[config.mk]
export PLATFORM = ihp-sg13g2
export DESIGN_NAME = m_mem_unit_flat
export DESIGN_NICKNAME = d
export VERILOG_FILES = /design/src/rtl/m_mem_unit_if.sv /design/src/rtl/m_mem_unit.sv /design/src/flat_wrapper.sv
export SDC_FILE = /design/constraint.sdc
export NUM_CORES = 1
export LEC_CHECK = 0
export ABC_AREA = 1
export BUFFER_PORTS_ARGS = -buffer_cell sg13g2_buf_2
export CAP_MARGIN = 20
export CORE_MARGIN = 22
export CORE_UTILIZATION = 28
export DETAILED_ROUTE_END_ITERATION = 6
export PLACE_DENSITY_LB_ADDON = 0.3
export SLEW_MARGIN = 20
export SYNTH_ARGS = -nofsm -noshare
export SYNTH_HDL_FRONTEND = slang
export SYNTH_SLANG_ARGS = --single-unit
[constraint.sdc]
create_clock -name clk -period 1.54 [get_ports clk]
set_clock_uncertainty 0.2 [all_clocks]
set_input_delay 0.385 -clock clk [delete_from_list [all_inputs] [get_ports clk]]
set_output_delay 0.385 -clock clk [all_outputs]
set_load 0.01 [all_outputs]
[src/rtl/m_mem_unit_if.sv]
// Request/acknowledge bridge bus between the M-stage load/store unit and the
// system bridge (data memory, timers, interrupt generator).
interface m_mem_unit_if;
    logic        req;
    logic        we;
    logic [31:0] addr;
    logic [3:0]  byteen;
    logic [31:0] wdata;
    logic [31:0] rdata;
    logic        ack;

    modport master (
        output req, we, addr, byteen, wdata,
        input  rdata, ack
    );

    modport slave (
        input  req, we, addr, byteen, wdata,
        output rdata, ack
    );
endinterface

[src/rtl/m_mem_unit.sv]
// M-stage load/store unit: one bridge transaction per memory instruction,
// pipeline stall until done, store lane steering, load extension, AdEL/AdES.
module m_mem_unit #(
    parameter logic [31:0] DM_END   = 32'h0000_2FFF,
    parameter logic [31:0] TC0_BASE = 32'h0000_7F00,
    parameter logic [31:0] TC1_BASE = 32'h0000_7F10,
    parameter logic [31:0] IG_BASE  = 32'h0000_7F20
) (
    input  logic              clk,
    input  logic              reset,
    input  logic              req,
    input  logic              m_valid,
    input  logic              m_load,
    input  logic              m_store,
    input  logic [1:0]        m_width,
    input  logic              m_sign,
    input  logic [31:0]       m_addr,
    input  logic [31:0]       m_wdata,
    m_mem_unit_if.master      bus,
    output logic [31:0]       m_memRd,
    output logic              stall,
    output logic              exc,
    output logic [4:0]        exc_code
);

    typedef enum logic [1:0] {S_IDLE, S_BUSY, S_DONE} state_t;

    state_t      state_q, state_d;
    logic [31:0] addr_q, addr_d;
    logic [1:0]  width_q, width_d;
    logic        sign_q, sign_d;
    logic        we_q, we_d;
    logic [3:0]  byteen_q, byteen_d;
    logic [31:0] wdata_q, wdata_d;
    logic [31:0] rdata_q, rdata_d;
    logic        abort_q, abort_d;
    logic [31:0] memrd_q, memrd_d;

    logic        acc;
    logic        in_dm, in_tc, in_ig;
    logic        misaligned;
    logic [3:0]  lane_be;
    logic [31:0] lane_wd;
    logic [31:0] load_ext;

    assign acc = m_valid & (m_load | m_store);

    // Timer windows are 16-byte aligned; offsets 0/4/8 are registers, 12 is a hole.
    always_comb begin
        in_dm = (m_addr <= DM_END);
        in_tc = ((m_addr >= TC0_BASE) && (m_addr < TC0_BASE + 32'd12)) ||
                ((m_addr >= TC1_BASE) && (m_addr < TC1_BASE + 32'd12));
        in_ig = (m_addr >= IG_BASE) && (m_addr < IG_BASE + 32'd4);
        case (m_width)
            2'd0:    misaligned = (m_addr[1:0] != 2'b00);
            2'd1:    misaligned = m_addr[0];
            default: misaligned = 1'b0;
        endcase
        exc = acc & (misaligned
                     | !(in_dm | in_tc | in_ig)
                     | (in_tc & (m_width != 2'd0))
                     | (in_tc & m_store & (m_addr[3:2] == 2'b10)));
        exc_code = exc ? (m_store ? 5'd5 : 5'd4) : 5'd0;
    end

    always_comb begin
        case (m_width)
            2'd0: begin
                lane_be = 4'b1111;
                lane_wd = m_wdata;
            end
            2'd1: begin
                lane_be = m_addr[1] ? 4'b1100 : 4'b0011;
                lane_wd = {2{m_wdata[15:0]}};
            end
            default: begin
                lane_be = 4'b0001 << m_addr[1:0];
                lane_wd = {4{m_wdata[7:0]}};
            end
        endcase
    end

    always_comb begin
        case (width_q)
            2'd0:    load_ext = rdata_q;
            2'd1: begin
                if (addr_q[1])
                    load_ext = {{16{sign_q & rdata_q[31]}}, rdata_q[31:16]};
                else
                    load_ext = {{16{sign_q & rdata_q[15]}}, rdata_q[15:0]};
            end
            default: begin
                load_ext = {24'd0, rdata_q[{addr_q[1:0], 3'b000} +: 8]};
                if (sign_q && load_ext[7])
                    load_ext[31:8] = 24'hFF_FFFF;
            end
        endcase
    end

    always_comb begin
        state_d  = state_q;
        addr_d   = addr_q;
        width_d  = width_q;
        sign_d   = sign_q;
        we_d     = we_q;
        byteen_d = byteen_q;
        wdata_d  = wdata_q;
        rdata_d  = rdata_q;
        abort_d  = abort_q;
        memrd_d  = memrd_q;
        stall    = 1'b0;
        case (state_q)
            S_IDLE: begin
                if (acc && !exc && !req) begin
                    stall    = 1'b1;
                    addr_d   = m_addr;
                    width_d  = m_width;
                    sign_d   = m_sign;
                    we_d     = m_store;
                    byteen_d = lane_be;
                    wdata_d  = lane_wd;
                    abort_d  = 1'b0;
                    state_d  = S_BUSY;
                end
            end
            S_BUSY: begin
                stall = 1'b1;
                if (req)
                    abort_d = 1'b1;
                // The bus cannot be abandoned, so a flush only decides where ack lands.
                if (bus.ack) begin
                    rdata_d = bus.rdata;
                    abort_d = 1'b0;
                    state_d = (abort_q || req) ? S_IDLE : S_DONE;
                end
            end
            S_DONE: begin
                if (!req && !we_q)
                    memrd_d = load_ext;
                state_d = S_IDLE;
            end
            default: state_d = S_IDLE;
        endcase
    end

    always_ff @(posedge clk) begin
        if (reset) begin
            state_q  <= S_IDLE;
            addr_q   <= '0;
            width_q  <= '0;
            sign_q   <= 1'b0;
            we_q     <= 1'b0;
            byteen_q <= '0;
            wdata_q  <= '0;
            rdata_q  <= '0;
            abort_q  <= 1'b0;
            memrd_q  <= '0;
        end else begin
            state_q  <= state_d;
            addr_q   <= addr_d;
            width_q  <= width_d;
            sign_q   <= sign_d;
            we_q     <= we_d;
            byteen_q <= byteen_d;
            wdata_q  <= wdata_d;
            rdata_q  <= rdata_d;
            abort_q  <= abort_d;
            memrd_q  <= memrd_d;
        end
    end

    assign bus.req    = (state_q == S_BUSY);
    assign bus.we     = (state_q == S_BUSY) & we_q;
    assign bus.addr   = {addr_q[31:2], 2'b00};
    assign bus.byteen = byteen_q;
    assign bus.wdata  = wdata_q;

    // The extended value is live in DONE and then held until the next load completes.
    assign m_memRd = ((state_q == S_DONE) && !we_q) ? load_ext : memrd_q;

endmodule

[src/flat_wrapper.sv]
// flat-port wrapper written by rule: the top's interface ports become plain ports
module m_mem_unit_flat 
#(
    parameter logic [31:0] DM_END   = 32'h0000_2FFF,
    parameter logic [31:0] TC0_BASE = 32'h0000_7F00,
    parameter logic [31:0] TC1_BASE = 32'h0000_7F10,
    parameter logic [31:0] IG_BASE  = 32'h0000_7F20
)
  (clk, reset, req, m_valid, m_load, m_store, m_width, m_sign, m_addr, m_wdata, m_memRd, stall, exc, exc_code, bus_req, bus_we, bus_addr, bus_byteen, bus_wdata, bus_rdata, bus_ack);
  m_mem_unit_if bus_i ();
  input  logic clk;
  input  logic reset;
  input  logic req;
  input  logic m_valid;
  input  logic m_load;
  input  logic m_store;
  input  logic [1:0] m_width;
  input  logic m_sign;
  input  logic [31:0] m_addr;
  input  logic [31:0] m_wdata;
  output logic [31:0] m_memRd;
  output logic stall;
  output logic exc;
  output logic [4:0] exc_code;
  output wire logic [$bits(bus_i.req)-1:0] bus_req;
  output wire logic [$bits(bus_i.we)-1:0] bus_we;
  output wire logic [$bits(bus_i.addr)-1:0] bus_addr;
  output wire logic [$bits(bus_i.byteen)-1:0] bus_byteen;
  output wire logic [$bits(bus_i.wdata)-1:0] bus_wdata;
  input wire logic [$bits(bus_i.rdata)-1:0] bus_rdata;
  input wire logic [$bits(bus_i.ack)-1:0] bus_ack;
  assign bus_req = bus_i.req;
  assign bus_we = bus_i.we;
  assign bus_addr = bus_i.addr;
  assign bus_byteen = bus_i.byteen;
  assign bus_wdata = bus_i.wdata;
  assign bus_i.rdata = bus_rdata;
  assign bus_i.ack = bus_ack;
  m_mem_unit #(.DM_END(DM_END), .TC0_BASE(TC0_BASE), .TC1_BASE(TC1_BASE), .IG_BASE(IG_BASE)) u_core (.clk(clk), .reset(reset), .req(req), .m_valid(m_valid), .m_load(m_load), .m_store(m_store), .m_width(m_width), .m_sign(m_sign), .m_addr(m_addr), .m_wdata(m_wdata), .bus(bus_i), .m_memRd(m_memRd), .stall(stall), .exc(exc), .exc_code(exc_code));
endmodule
# --- After elaboration in Yosys (flattened, before gate mapping) ---
# Index checks and enable logic that the tools add are counted.
op_classes:
  n_addsub: 0
  n_mul: 0
  n_div: 0
  n_lt_le_gt_ge: 7
  n_eq_ne: 8
  shifts: 2
  mux: 20
  bitwise: 14
  n_reduce_logical: 25
op_table:
  columns: ["cell", "n"]
  rows:
  - ["case mux 32 bit (2 select lines)", 2]
  - [">= comparator 32 x 15 -> 1 bit, second input constant", 3]
  - ["less-than comparator 32 x 15 -> 1 bit, second input constant", 3]
  - ["two-way mux 32 bit", 2]
  - ["<= comparator 32 x 14 -> 1 bit, second input constant", 1]
  - ["indexed part select 32 x 6 -> 8 bit", 1]
  - ["two-way mux 24 bit", 1]
  - ["bitwise AND 1 bit", 8]
  - ["logical AND 1 bit", 8]
  - ["case mux 4 bit (2 select lines)", 1]
  - ["AND reduction 2 bit", 4]
  - ["== test 2 x 1 -> 1 bit, second input constant", 3]
  - ["zero test 2 bit", 3]
  - ["two-way mux 2 bit", 3]
  - ["OR 1 bit", 6]
  - ["case mux 1 bit (2 select lines)", 3]
  - ["nonzero test 2 bit", 3]
  - ["two-way mux 1 bit", 5]
  - ["two-way mux 5 bit", 1]
  - ["== test 2 bit, second input constant", 2]
  - ["zero test 1 bit", 4]
  - ["two-way mux 4 bit", 1]
  - ["!= test 2 x 1 -> 1 bit, second input constant", 2]
  - ["case mux 2 bit (2 select lines)", 1]
  - ["other kinds (4)", 5]
word_totals:
  regBits: 139
  latchBits: 0
  ram_bits: 0
  mem_bits_ro: 0
  out_inout_bits: 109
  wordCells: 86
  n_memories: 0

# --- Longest topological paths before layout ---
# Gate-level depths: netlist of run 1.
depth:
  depth_word: 15
  mapped_depth: 15
  ltp_nobuf: 12

# --- Worst setup path before layout of run 1 ---
# No wires, ideal clock.
synth_path:
  kind: "input port to output port"
  startpoint: "input m_width[1]"
  endpoint: "output stall"
  arrival_time_ns: 1.161
  path_slack_ns: -0.206
  cell_stages: 11
  path_buffers: 4
  cell_sequence: "buf_8 o21ai_1 nor2_1 nand2_1 nor2_1 and2_1 nand3_1 buf_4 buf_16 buf_4 nand2_1"
synth_between:
  elab_chain_cells: 11
  elab_cells_between_ends: 14
synth_rtl:
  columns: ["element", "line", "rtl"]
  rows:
  - ["start: declaration", "flat_wrapper.sv:17", "input logic [1:0] m_width;"]
  - ["== test 2 x 1 -> 1 bit or zero test 2 bit (tied branches)", "m_mem_unit.sv:54", "case (m_width)"]
  - ["case mux 1 bit (2 select lines)", "m_mem_unit.sv:54", null]
  - ["OR 1 bit", "m_mem_unit.sv:60", "| !(in_dm | in_tc | in_ig)"]
  - ["OR 1 bit (*)", "m_mem_unit.sv:61", "| (in_tc & (m_width != 2'd0))"]
  - ["OR 1 bit (*)", "m_mem_unit.sv:62", "| (in_tc & m_store & (m_addr[3:2] == 2'b10)));"]
  - ["bitwise AND 1 bit (*)", "m_mem_unit.sv:59", "exc = acc & (misaligned"]
  - ["zero test 1 bit (*)", "m_mem_unit.sv:114", "if (acc && !exc && !req) begin"]
  - ["logical AND 1 bit (*) (2 in a row)", "m_mem_unit.sv:114", null]
  - ["two-way mux 1 bit (*)", "m_mem_unit.sv:114", null]
  - ["case mux 1 bit (2 select lines) (*)", "m_mem_unit.sv:112", "case (state_q)"]
  - ["end: declaration", "flat_wrapper.sv:22", "output logic stall;"]
# Every way passes the cells marked *; elsewhere a longest branch is shown, timed or not.

# --- Worst setup path after layout of run 1 ---
layout_path:
  startpoint: "register u_core.addr_q[1]"
  endpoint: "output m_memRd[2]"
layout_between:
  elab_chain_cells: 3
  elab_cells_between_ends: 4
layout_rtl:
  columns: ["element", "line", "rtl"]
  rows:
  - ["start: declaration", "m_mem_unit.sv:29", "logic [31:0] addr_q, addr_d;"]
  - ["start signal: assignment", "m_mem_unit.sv:160", "addr_q <= addr_d;"]
  - ["indexed part select 32 x 6 -> 8 bit or two-way mux 32 bit (tied branches)", "m_mem_unit.sv:93, m_mem_unit.sv:87", null]
  - ["case mux 32 bit (2 select lines) (*)", "m_mem_unit.sv:84", "case (width_q)"]
  - ["two-way mux 32 bit (*)", "m_mem_unit.sv:179", "assign m_memRd = ((state_q == S_DONE) && !we_q) ? load_ext : memrd_q;"]
  - ["end: declaration", "flat_wrapper.sv:21", "output logic [31:0] m_memRd;"]
# Marks and branches as above.

==> results.rst, run 1 <==
.. list-table::
   :header-rows: 1

   * - Metric
     - Value
   * - Nets
     - 1616
   * - Worst vdd ir
     - 0.01227 V
   * - Ports
     - 215
   * - Setup-failing EPs final
     - 36
   * - Reg-to-Reg Start
     - u_core.addr_q[1]
   * - Unrepaired setup endpoints after global routing
     - true
   * - Clock insertion delay at the later pin of the skew report
     - 0.37 ns
   * - Area fraction of the dominant cell type after synthesis
     - 49.08%
   * - Total clock sinks
     - 139
   * - Vias per inst
     - 5.066
   * - CTS tree
     - built
   * - Failing checks
     - max-fanout violations, negative setup slack
   * - Tightest Pin Transition
     - 0.2630 ns
   * - Number of buffers inserted during clock tree synthesis
     - 49
   * - Xor and xnor fraction of the mapped netlist area
     - 0%
   * - Buffer type at the clock tree root
     - sg13g2_buf_8
   * - Antenna violations before repair
     - 0
   * - Endpoint required time on the critical path
     - 0.95 ns
   * - Setup total negative slack
     - -15.40 ns
   * - Power Density
     - 455.4 nW/um2
   * - H-tree levels
     - 5
   * - GRT Overall Usage
     - 7.118%
   * - Count of cells along the worst register-to-register path
     - 13
   * - Critical hold path startpoint
     - bus_rdata[8]
   * - Register area share after synthesis
     - 49.08%
   * - Remaining routing DRC violations
     - 0
   * - Fraction of the cycle the final worst path needs
     - 133.0%
   * - Drt pass-1 iters
     - 4
   * - Pin count of the biggest net entering global routing
     - 17
   * - WP buf/inv
     - 5
   * - Tapcells
     - 0
   * - Area Overhead vs Synth
     - 55.14%
   * - Routability Congestion
     - 0.5766
   * - Launching instance or port of the critical path
     - u_core.addr_q[1]
   * - Critical register-to-register path endpoint
     - u_core.memrd_q[6]
   * - Biggest cell delay along the critical path
     - 0.22 ns
   * - Endpoint of the most critical setup path
     - m_memRd[2]
   * - Die Y
     - 266.6 um
   * - Critical setup path kind
     - flop to primary output
   * - Setup slack of the most critical reg-to-reg path
     - 0.05 ns
   * - Number of violations reported at the end of detailed-routing iteration 0
     - 278
   * - Total of max-cap violations
     - 0
   * - Post-place setup slack
     - -0.4408 ns
   * - Mean cell area of the mapped netlist
     - 14.74 um2
   * - Largest cells by area after synthesis
     - sg13g2_dfrbpq_1 (49%), sg13g2_nor2_1 (8.2%), sg13g2_a21oi_1 (8.2%)
   * - Cell Rows
     - 58
   * - Worst Path Arrival
     - 1.46 ns
   * - Path length in cells of the critical path
     - 10
   * - Count of mapped cells out of synthesis
     - 941
   * - Number of nets still failing antenna checks after routing
     - 0
   * - Dpl cell area
     - 17930 um2
   * - Commonest non-fill, non-tap cell in the layout
     - sg13g2_buf_2
   * - Hold Path Class
     - input port to flop
   * - Simple-gate portion of the synthesized area
     - 21.44%
   * - Nature of the critical path endpoint
     - primary output
   * - Most used cells in the layout excluding fill and tap cells
     - sg13g2_buf_2 (236), sg13g2_buf_1 (149), sg13g2_tiehi (139)
   * - Grt total ovfl
     - 0
   * - Global-route wire length before repair
     - 57.61 mm
   * - Average wire per cell in the routed design
     - 25.54 um
   * - Finished layout cell area
     - 21520 um2
   * - Share of the synthesized area in compound gates (AO/OA/AOI/OAI)
     - 19.07%
   * - Wirelength, routed
     - 38.82 mm
   * - Dominant cell type by area after synthesis
     - sg13g2_dfrbpq_1
   * - Crit-path most repeated cell
     - sg13g2_a21oi_2
   * - Number of slew-limit violations in the final report
     - 0
   * - Total count of hold-check failures in the final report
     - 0
   * - DPL Wire Length
     - 30.66 mm
   * - Area of the core region
     - 48720 um2
   * - Setup slack of the critical path after layout
     - -0.5090 ns
   * - Largest family of logic cells by synthesized area
     - simple AND/OR/NAND/NOR gates
   * - Port Buf Inserts
     - 209
   * - Count of vias placed by the detailed router
     - 7700
   * - Worst slew margin relative to its limit
     - 89.51%
   * - Number of antenna cells inserted
     - 0
   * - Number of flip-flops and latches in the synthesized netlist
     - 139
   * - Family with the most delay on the worst path
     - buffers and inverters
   * - Clock-pin slew on the worst setup and hold paths
     - 0.03 ns
   * - Timing-limited maximum frequency
     - 488.1 MHz
   * - Max-fanout violation count
     - 1
   * - Final period demand of the worst path
     - 2.049 ns
   * - Tightest hold margin
     - 0.01879 ns
   * - Starting Density
     - 28.47%
   * - Proportion of synthesized area in mux cells
     - 0%
   * - Sequence of cells on the critical path
     - buf_1 > buf_8 > buf_8 > a21oi_2 > o21ai_1 > a21oi_2 > a221oi_1 > buf_2 > a21oi_2 > buf_2
   * - Synthesis warning total
     - 1
   * - Top fanout value on the critical path
     - 5
   * - Netlist area before placement
     - 13870 um2
   * - Kind of start point of the critical path
     - flop
   * - Die Area
     - 71070 um2
   * - Outcome
     - finished, violations left
   * - Number of distinct standard cells referenced by the synthesized netlist
     - 29
   * - Maximum number of buffers from clock root to sink
     - 3
   * - Vias in the first global route
     - 8101
   * - Die boundary width
     - 266.6 um
   * - Share of layout cells above drive strength 1
     - 34.14%
   * - Critical-path cell with the highest stage delay
     - sg13g2_dfrbpq_2
   * - Static leakage power
     - 1851 nW
power breakdown:
part	switching [mW]	total, mW	internal [mW]
combinational	0.217	0.429	0.211
clock	1.38	4.48	3.11
sequential	0.000000802	4.89	4.89
cell usage after synthesis, drive strengths merged:
master,n
a21oi,155
nor4,1
dfrbpq,139
a221oi,16
nor3,4
nand2,100
nand4,8
nor2b,25
inv,69
nand2b,42
nand3,5
nor2,159
buf,104
and3,17
tiehi,1
and2,2
tielo,1
o21ai,93
cell type report:
class	instances	area, um2
clock buffer	50	1511
fill	3043	27200
tie	144	1045
inverter	69	440.9
sequential	139	6813
multi-input combinational	627	6049
clock inverter	11	59.88
timing repair buffer	480	5603
what timing repair did:
action                                 in CTS  in global routing
setup endpoints to repair                  80                105
gates resized for setup                    85                120
endpoints found under the hold margin      25                  2
setup buffers                              34                 18
pin swaps                                  35                 44
hold buffers                               24                  2
state kept, by name (all words and copies together) (netlist names):
name and cells:
u_core.addr_q 32, u_core.bus.wdata 32, u_core.memrd_q 32, u_core.rdata_q 32, u_core.state_q 2, u_core.abort_q 1
u_core.width_q 2, u_core.sign_q 1, u_core.bus.byteen 4, u_core.we_q 1
cell families after synthesis:
logic type	count (synthesis)
compound gates	264
simple gates	363
buf+inv	173
flops	139
other cells	2
per-stage QoR:
stage                     instances  utilization, %  power (mW)
after global routing           1520           44.17       10.11
after CTS                      1515           42.21       9.845
after global placement         1399           36.78       5.278
after detailed placement       1400           36.80       5.279
after floorplan                1083               -       5.086
final                          1520           44.17       9.801
layer usage:
layer	GRT usage (%)	vias up	share of wire [%]	routed length, um
Metal1	-	4175	-	-
Metal2	18.25	3420	56	21860
Metal3	10.99	105	42	16360
Metal4	0	0	1.6	603
Metal5	0	-	0	0
worst reg2reg max path, delay by kind of cell (launching register included):
family          cells  stage delay [ns]
compound gates      5             0.29
buf+inv             8             0.66
flops               1             0.22
worst min path at each step:
stage | end | slack, ns | cells past startpoint
after floorplan | u_core.state_q[1] | 0.03 | 1
after global placement | u_core.state_q[1] | 0.04 | 1
after detailed placement | u_core.state_q[1] | 0.04 | 1
after CTS | u_core.rdata_q[3] | 0.001 | 3
after global routing | u_core.rdata_q[17] | 0.005 | 3
final | u_core.rdata_q[8] | 0.02 | 3
Note: power is estimated with default switching activity, not from simulation.
==> run 2: changes to the inputs <==
--- a/config.mk
+++ b/config.mk
@@ -9,7 +9,7 @@
 export BUFFER_PORTS_ARGS = -buffer_cell sg13g2_buf_2
 export CAP_MARGIN = 20
 export CORE_MARGIN = 22
-export CORE_UTILIZATION = 28
+export CORE_UTILIZATION = 30
 export DETAILED_ROUTE_END_ITERATION = 6
 export PLACE_DENSITY_LB_ADDON = 0.3
 export SLEW_MARGIN = 20
==> results.rst, run 2 (same netlist as run 1, synthesis figures left out) <==
.. list-table::
   :header-rows: 1

   * - Metric
     - Value
   * - Outcome
     - finished, violations left (unchanged)
   * - Failing checks
     - max-fanout violations, negative setup slack (unchanged)
   * - Top fanout value on the critical path
     - 8 (was 5)
   * - Fraction of the cycle the final worst path needs
     - 136.3% (was 133.0%)
   * - Vias per inst
     - 5.046 (was 5.066)
   * - Nature of the critical path endpoint
     - primary output (unchanged)
   * - Worst Path Arrival
     - 1.51 ns (was 1.46 ns)
   * - GRT Overall Usage
     - 7.409% (was 7.118%)
   * - Antenna violations before repair
     - 0 (unchanged)
   * - Grt total ovfl
     - 0 (unchanged)
   * - Filler instances
     - 2756 (was 3043)
   * - Worst slew margin relative to its limit
     - 90.56% (was 89.51%)
   * - Count of cells along the worst register-to-register path
     - 20 (was 13)
   * - Dpl cell area
     - 17860 um2 (was 17930 um2)
   * - DRT Metal2 WL
     - 20.83 mm (was 21.86 mm)
   * - Placed Cells
     - 1407 (was 1400)
   * - Number of buffers inserted during clock tree synthesis
     - 49 (unchanged)
   * - Buffer type at the clock tree root
     - sg13g2_buf_8 (unchanged)
   * - Wirelength, routed
     - 38.45 mm (was 38.82 mm)
   * - Port Buf Inserts
     - 209 (unchanged)
   * - Commonest non-fill, non-tap cell in the layout
     - sg13g2_buf_2 (unchanged)
   * - Max-fanout violation count
     - 1 (unchanged)
   * - Number of slew-limit violations in the final report
     - 0 (unchanged)
   * - Ports
     - 215 (unchanged)
   * - Remaining routing DRC violations
     - 0 (unchanged)
   * - Critical-path cell with the highest stage delay
     - sg13g2_dfrbpq_2 (unchanged)
   * - Family with the most delay on the worst path
     - simple AND/OR/NAND/NOR gates (was buffers and inverters)
   * - Pint
     - 8.173 mW (was 8.207 mW)
   * - DPL Wire Length
     - 30.20 mm (was 30.66 mm)
   * - Endpoint required time on the critical path
     - 0.95 ns (about the same)
   * - Maximum number of buffers from clock root to sink
     - 3 (unchanged)
   * - Drt pass-1 iters
     - 4 (unchanged)
   * - Share of layout cells above drive strength 1
     - 33.46% (was 34.14%)
   * - Sequence of cells on the critical path
     - o21ai_1 > nor2_1 > nor3_2 > inv_2 > nor2_2 > inv_2 > nand2_2 > buf_8 > a21oi_2 > a21oi_2 > buf_2 (was buf_1 > buf_8 > buf_8 > a21oi_2 > o21ai_1 > a21oi_2 > a221oi_1 > buf_2 > a21oi_2 > buf_2)
   * - Most used cells in the layout excluding fill and tap cells
     - sg13g2_buf_2 (246), sg13g2_buf_1 (169), sg13g2_tiehi (139) (was sg13g2_buf_2 (236), sg13g2_buf_1 (149), sg13g2_tiehi (139))
   * - Static leakage power
     - 1657 nW (was 1851 nW)
   * - Instance count along the most critical hold path
     - 3 (unchanged)
   * - Net switching power figure
     - 1.588 mW (was 1.593 mW)
   * - Die Area
     - 67100 um2 (was 71070 um2)
   * - Part of the power in registers
     - 50.1% (was 49.9%)
   * - Global-route wire length before repair
     - 55.78 mm (was 57.61 mm)
   * - Nets
     - 1627 (was 1616)
   * - Area Overhead vs Synth
     - 53.75% (was 55.14%)
   * - Critical setup path kind
     - flop to primary output (unchanged)
   * - Setup-failing EPs final
     - 48 (was 36)
   * - Area of the core region
     - 45420 um2 (was 48720 um2)
   * - Worst vdd ir
     - 0.009958 V (was 0.01227 V)
   * - Proportion of total power due to net switching
     - 16.27% (was 16.25%)
   * - Tapcells
     - 0 (unchanged)
   * - Starting Density
     - 30.54% (was 28.47%)
   * - Clock insertion delay at the later pin of the skew report
     - 0.36 ns (was 0.37 ns)
   * - Total clock sinks
     - 139 (unchanged)
   * - WL Metal3
     - 16.61 mm (was 16.36 mm)
   * - Path length in cells of the critical path
     - 11 (was 10)
   * - CTS tree
     - built (unchanged)
   * - Setup slack of the critical path after layout
     - -0.5587 ns (was -0.5090 ns)
   * - Vias in the first global route
     - 7983 (was 8101)
   * - Post-place setup slack
     - -0.4438 ns (was -0.4408 ns)
   * - Kind of start point of the critical path
     - flop (unchanged)
   * - Number of violations reported at the end of detailed-routing iteration 0
     - 268 (was 278)
   * - Power Density
     - 457.7 nW/um2 (was 455.4 nW/um2)
   * - Setup total negative slack
     - -17.89 ns (was -15.40 ns)
   * - Die boundary width
     - 259.0 um (was 266.6 um)
   * - Unrepaired setup endpoints after global routing
     - true (unchanged)
   * - Clock-pin slew on the worst setup and hold paths
     - 0.03 ns (about the same)
   * - Routed wire length on Metal4
     - 1.005 mm (was 603 um)
   * - Number of antenna cells inserted
     - 0 (unchanged)
   * - Count of vias placed by the detailed router
     - 7721 (was 7700)
   * - Total count of hold-check failures in the final report
     - 0 (unchanged)
   * - Finished layout cell area
     - 21330 um2 (was 21520 um2)
   * - Tightest Pin Transition
     - 0.2367 ns (was 0.2630 ns)
   * - WP buf/inv
     - 4 (was 5)
   * - Total of max-cap violations
     - 0 (unchanged)
   * - Biggest cell delay along the critical path
     - 0.21 ns (was 0.22 ns)
   * - Die Y
     - 259.0 um (was 266.6 um)
   * - H-tree levels
     - 5 (unchanged)
   * - Clock power frac
     - 45.9% (was 45.7%)
   * - Combinational cell fraction of total power
     - 4.0% (was 4.4%)
   * - Pin count of the biggest net entering global routing
     - 17 (unchanged)
   * - Final period demand of the worst path
     - 2.099 ns (was 2.049 ns)
   * - Hold Path Class
     - input port to flop (unchanged)
   * - Cell Count, Final, Fillers Out
     - 1530 (was 1520)
   * - Timing-limited maximum frequency
     - 476.5 MHz (was 488.1 MHz)
   * - Number of nets still failing antenna checks after routing
     - 0 (unchanged)
   * - Average wire per cell in the routed design
     - 25.13 um (was 25.54 um)
   * - Routability Congestion
     - 0.5720 (was 0.5766)
   * - Cell Rows
     - 56 (was 58)
run 2: changes by cell type in the layout (fill, tap and decap cells not counted), moves of 4 or more:
cell	delta
sg13g2_dlygate4sd3_1	-9
sg13g2_buf_1	+20
sg13g2_nor2_1	+4
sg13g2_nor2_2	-4
sg13g2_a21oi_2	-4
sg13g2_buf_2	+10
sg13g2_a21oi_1	+4
sg13g2_buf_8	-12
run 2: final timing paths:
kind / slack [ns] / endpoint / start
min: 0.02 / u_core.bus.wdata[6] / m_wdata[6]
max: -0.56 / m_memRd[24] / u_core.addr_q[1]
max reg2reg: -0.47 / u_core.memrd_q[2] / u_core.addr_q[1]
min reg2reg: 0.06 / u_core.state_q[1] / u_core.abort_q
run 2: area by class of cell:
| type | count | area [um2] | share of cell area, % |
|---|---|---|---|
| flip-flops and latches | 139 | 6813 | 31.94 |
| clock inverters | 11 | 59.88 | 0.2807 |
| inverters | 69 | 426.4 | 1.999 |
| repair buffers | 491 | 5461 | 25.60 |
| clock buffers | 49 | 1504 | 7.052 |
| multi-input cells | 627 | 6020 | 28.22 |
| tie cells | 144 | 1045 | 4.900 |
run 2: power groups by stage:
stage / clock network, mW / registers, mW / logic (mW)
2_1_floorplan: 0 / 4.93 / 0.155
3_3_place_gp: 0 / 4.93 / 0.327
3_5_place_dp: 0 / 4.93 / 0.329
4_1_cts: 4.55 / 4.89 / 0.379
5_1_grt: 4.73 / 4.89 / 0.436
6_report: 4.48 / 4.89 / 0.395
run 2: what timing repair did:
item	CTS	global route
endpoints found under the hold margin	17	1
hold buffers	16	1
pin swaps	30	42
setup buffers	27	30
setup endpoints to repair	81	117
gates resized for setup	61	141
run 2: worst register-to-register path, delay by kind of cell (launching register included):
kind                   cells  stage delay [ns]
AOI/OAI and AO/OA          3             0.31
buffers and inverters     17             1.18
DFF                        1             0.21
run 2: per-stage QoR:
stage / hold slack, ns / util, % / power, mW
finish: 0.01530 / 46.96 / 9.763
global route: 0.0006989 / 46.96 / 10.05
CTS: 0.0009529 / 44.56 / 9.817
detailed placement: 0.05089 / 39.32 / 5.261
global placement: 0.04782 / 39.29 / 5.259
floorplan: 0.03390 / - / 5.086
run 2: layer usage:
layer / track usage (%) / up-vias / part of all wire, %
Metal2: 18.54 / 3397 / 54
Metal3: 11.72 / 129 / 43
Metal5: 0 / - / 0
Metal1: - / 4195 / -
Metal4: 0.1183 / 0 / 2.6
==> run 3: changes to the inputs <==
--- a/config.mk
+++ b/config.mk
@@ -8,6 +8,8 @@
 export ABC_AREA = 1
 export BUFFER_PORTS_ARGS = -buffer_cell sg13g2_buf_2
 export CAP_MARGIN = 20
+export CELL_PAD_IN_SITES_DETAIL_PLACEMENT = 1
+export CELL_PAD_IN_SITES_GLOBAL_PLACEMENT = 1
 export CORE_MARGIN = 22
 export CORE_UTILIZATION = 30
 export DETAILED_ROUTE_END_ITERATION = 6
==> results.rst, run 3 (same netlist as run 1, synthesis figures left out) <==
.. list-table::
   :header-rows: 1

   * - Metric
     - Value
   * - Outcome
     - finished, violations left (unchanged)
   * - Failing checks
     - max-fanout violations, negative setup slack (unchanged)
   * - Worst vdd ir
     - 0.01337 V (was 0.009958 V)
   * - Max-fanout violation count
     - 1 (unchanged)
   * - Starting Density
     - 30.54% (unchanged)
   * - Number of violations reported at the end of detailed-routing iteration 0
     - 346 (was 268)
   * - Hold Path Class
     - input port to flop (unchanged)
   * - Vias in the first global route
     - 8321 (was 7983)
   * - Commonest non-fill, non-tap cell in the layout
     - sg13g2_buf_2 (unchanged)
   * - Clock-pin slew on the worst setup and hold paths
     - 0.03 ns (about the same)
   * - Count of vias placed by the detailed router
     - 7809 (was 7721)
   * - Cell Rows
     - 56 (unchanged)
   * - Fraction of the cycle the final worst path needs
     - 137.9% (was 136.3%)
   * - Maximum number of buffers from clock root to sink
     - 3 (unchanged)
   * - Setup-failing EPs final
     - 111 (was 48)
   * - DPL Wire Length
     - 32.19 mm (was 30.20 mm)
   * - Critical setup path kind
     - flop to primary output (unchanged)
   * - Area of the core region
     - 45420 um2 (unchanged)
   * - GRT Overall Usage
     - 8.020% (was 7.409%)
   * - CTS tree
     - built (unchanged)
   * - DRT Metal2 WL
     - 23.93 mm (was 20.83 mm)
   * - Nets
     - 1661 (was 1627)
   * - Tightest Pin Transition
     - 0.2686 ns (was 0.2367 ns)
   * - Setup slack of the critical path after layout
     - -0.5831 ns (was -0.5587 ns)
   * - Ports
     - 215 (unchanged)
   * - Final period demand of the worst path
     - 2.123 ns (was 2.099 ns)
   * - Number of nets still failing antenna checks after routing
     - 0 (unchanged)
   * - Pin count of the biggest net entering global routing
     - 17 (unchanged)
   * - H-tree levels
     - 5 (unchanged)
   * - Clock insertion delay at the later pin of the skew report
     - 0.37 ns (was 0.36 ns)
   * - Port Buf Inserts
     - 209 (unchanged)
   * - Routed wire length on Metal4
     - 713 um (was 1.005 mm)
   * - Endpoint required time on the critical path
     - 0.95 ns (about the same)
   * - WL Metal3
     - 16.90 mm (was 16.61 mm)
   * - Static leakage power
     - 1480 nW (was 1657 nW)
   * - Area Overhead vs Synth
     - 59.91% (was 53.75%)
   * - Die Area
     - 67100 um2 (unchanged)
   * - Unrepaired setup endpoints after global routing
     - true (unchanged)
   * - Number of slew-limit violations in the final report
     - 0 (unchanged)
   * - Power Density
     - 442.1 nW/um2 (was 457.7 nW/um2)
   * - Total of max-cap violations
     - 0 (unchanged)
   * - Kind of start point of the critical path
     - flop (unchanged)
   * - Tot Pwr
     - 9.807 mW (was 9.763 mW)
   * - Total clock sinks
     - 139 (unchanged)
   * - Filler instances
     - 3179 (was 2756)
   * - Drt pass-1 iters
     - 4 (unchanged)
   * - Remaining routing DRC violations
     - 0 (unchanged)
   * - Share of the core filled with cells in the final layout
     - 48.85% (was 46.96%)
   * - Wirelength, routed
     - 41.54 mm (was 38.45 mm)
   * - Total count of hold-check failures in the final report
     - 0 (unchanged)
   * - Average wire per cell in the routed design
     - 26.56 um (was 25.13 um)
   * - Worst slew margin relative to its limit
     - 89.29% (was 90.56%)
   * - Number of antenna cells inserted
     - 0 (unchanged)
   * - Antenna violations before repair
     - 0 (unchanged)
   * - Most used cells in the layout excluding fill and tap cells
     - sg13g2_buf_2 (240), sg13g2_buf_1 (188), sg13g2_tiehi (139) (was sg13g2_buf_2 (246), sg13g2_buf_1 (169), sg13g2_tiehi (139))
   * - Grt total ovfl
     - 0 (unchanged)
   * - Die Y
     - 259.0 um (unchanged)
   * - Share of layout cells above drive strength 1
     - 35.23% (was 33.46%)
   * - Vias per inst
     - 4.993 (was 5.046)
   * - Tapcells
     - 0 (unchanged)
   * - Global-route wire length before repair
     - 60.32 mm (was 55.78 mm)
   * - Timing-limited maximum frequency
     - 471.0 MHz (was 476.5 MHz)
   * - Nature of the critical path endpoint
     - primary output (unchanged)
   * - Buffer type at the clock tree root
     - sg13g2_buf_8 (unchanged)
   * - Worst Path Arrival
     - 1.54 ns (was 1.51 ns)
   * - Number of buffers inserted during clock tree synthesis
     - 49 (unchanged)
   * - Routability Congestion
     - 0.5522 (was 0.5720)
   * - Die boundary width
     - 259.0 um (unchanged)
   * - Top fanout value on the critical path
     - 4 (was 8)
[run 3: changes by cell type in the layout (fill, tap and decap cells not counted), sizes merged]
cell | before | now
buf | 523 | 553
dlygate4sd3 | 17 | 21
[run 3: timing repair]
item | CTS | global route
setup buffers | 61 | 37
hold endpoints to repair | 16 | 5
pin swaps | 33 | 44
setup endpoints to repair | 69 | 127
resized for setup | 89 | 171
hold buffers | 16 | 5
[run 3: power by group]
group	total, mW	internal [mW]	switching (mW)
combinational	0.433	0.210	0.223
clock	4.48	3.10	1.38
sequential	4.89	4.89	0.000000769
[run 3: worst max-delay path, cell delays in order, from the launching register on]
cell	delay (ns)
sg13g2_dfrbpq_2	0.21
sg13g2_buf_8	0.09
sg13g2_inv_8	0.03
sg13g2_a21oi_2	0.06
sg13g2_nor3_2	0.12
sg13g2_inv_2	0.05
sg13g2_nor2_2	0.08
sg13g2_buf_8	0.09
sg13g2_buf_8	0.06
sg13g2_a221oi_1	0.03
sg13g2_buf_2	0.11
sg13g2_buf_1	0.08
sg13g2_a21oi_2	0.07
sg13g2_buf_2	0.09
[run 3: worst paths after layout]
check / from / to / slack [ns] / depth (start not counted)
worst max-delay path: u_core.addr_q[1] / m_memRd[13] / -0.58 / 13
worst min-delay path: bus_rdata[30] / u_core.rdata_q[30] / 0.02 / 3
worst max register to register: u_core.addr_q[1] / u_core.memrd_q[4] / -0.52 / 23
worst min register to register: u_core.abort_q / u_core.state_q[1] / 0.05 / 1
[run 3: routing by layer]
metal / vias up / global-route usage [%] / share of wire [%]
Metal1: 4268 / - / -
Metal5: - / 0 / 0
Metal3: 85 / 11.88 / 41
Metal4: 0 / 0 / 1.7
Metal2: 3456 / 21.23 / 58
[run 3: final cells by class]
| type | instances | area, um2 | share of cell area (%) |
|---|---|---|---|
| clock buffers | 49 | 1504 | 6.780 |
| repair buffers | 525 | 6182 | 27.86 |
| multi-input cells | 627 | 6131 | 27.64 |
| tie cells | 144 | 1045 | 4.711 |
| clock inverters | 11 | 59.88 | 0.2699 |
| inverters | 69 | 448.2 | 2.020 |
| flip-flops and latches | 139 | 6815 | 30.72 |
[run 3: through the flow]
| stage | hold slack [ns] | instance area [um2] | cells | TNS, ns | setup slack (ns) |
|---|---|---|---|---|---|
| final | 0.01944 | 22180 | 1564 | -31.13 | -0.5831 |
| after global routing | 0.002573 | 22180 | 1564 | -42.11 | -0.7036 |
| after CTS | 0.0002400 | 20770 | 1548 | -18.25 | -0.5800 |
| after detailed placement | 0.04807 | 17960 | 1415 | -33.50 | -0.4944 |
| after global placement | 0.04411 | 17930 | 1412 | -26.04 | -0.3476 |
| after floorplan | 0.03390 | 15000 | 1083 | -1.812 | -0.1749 |
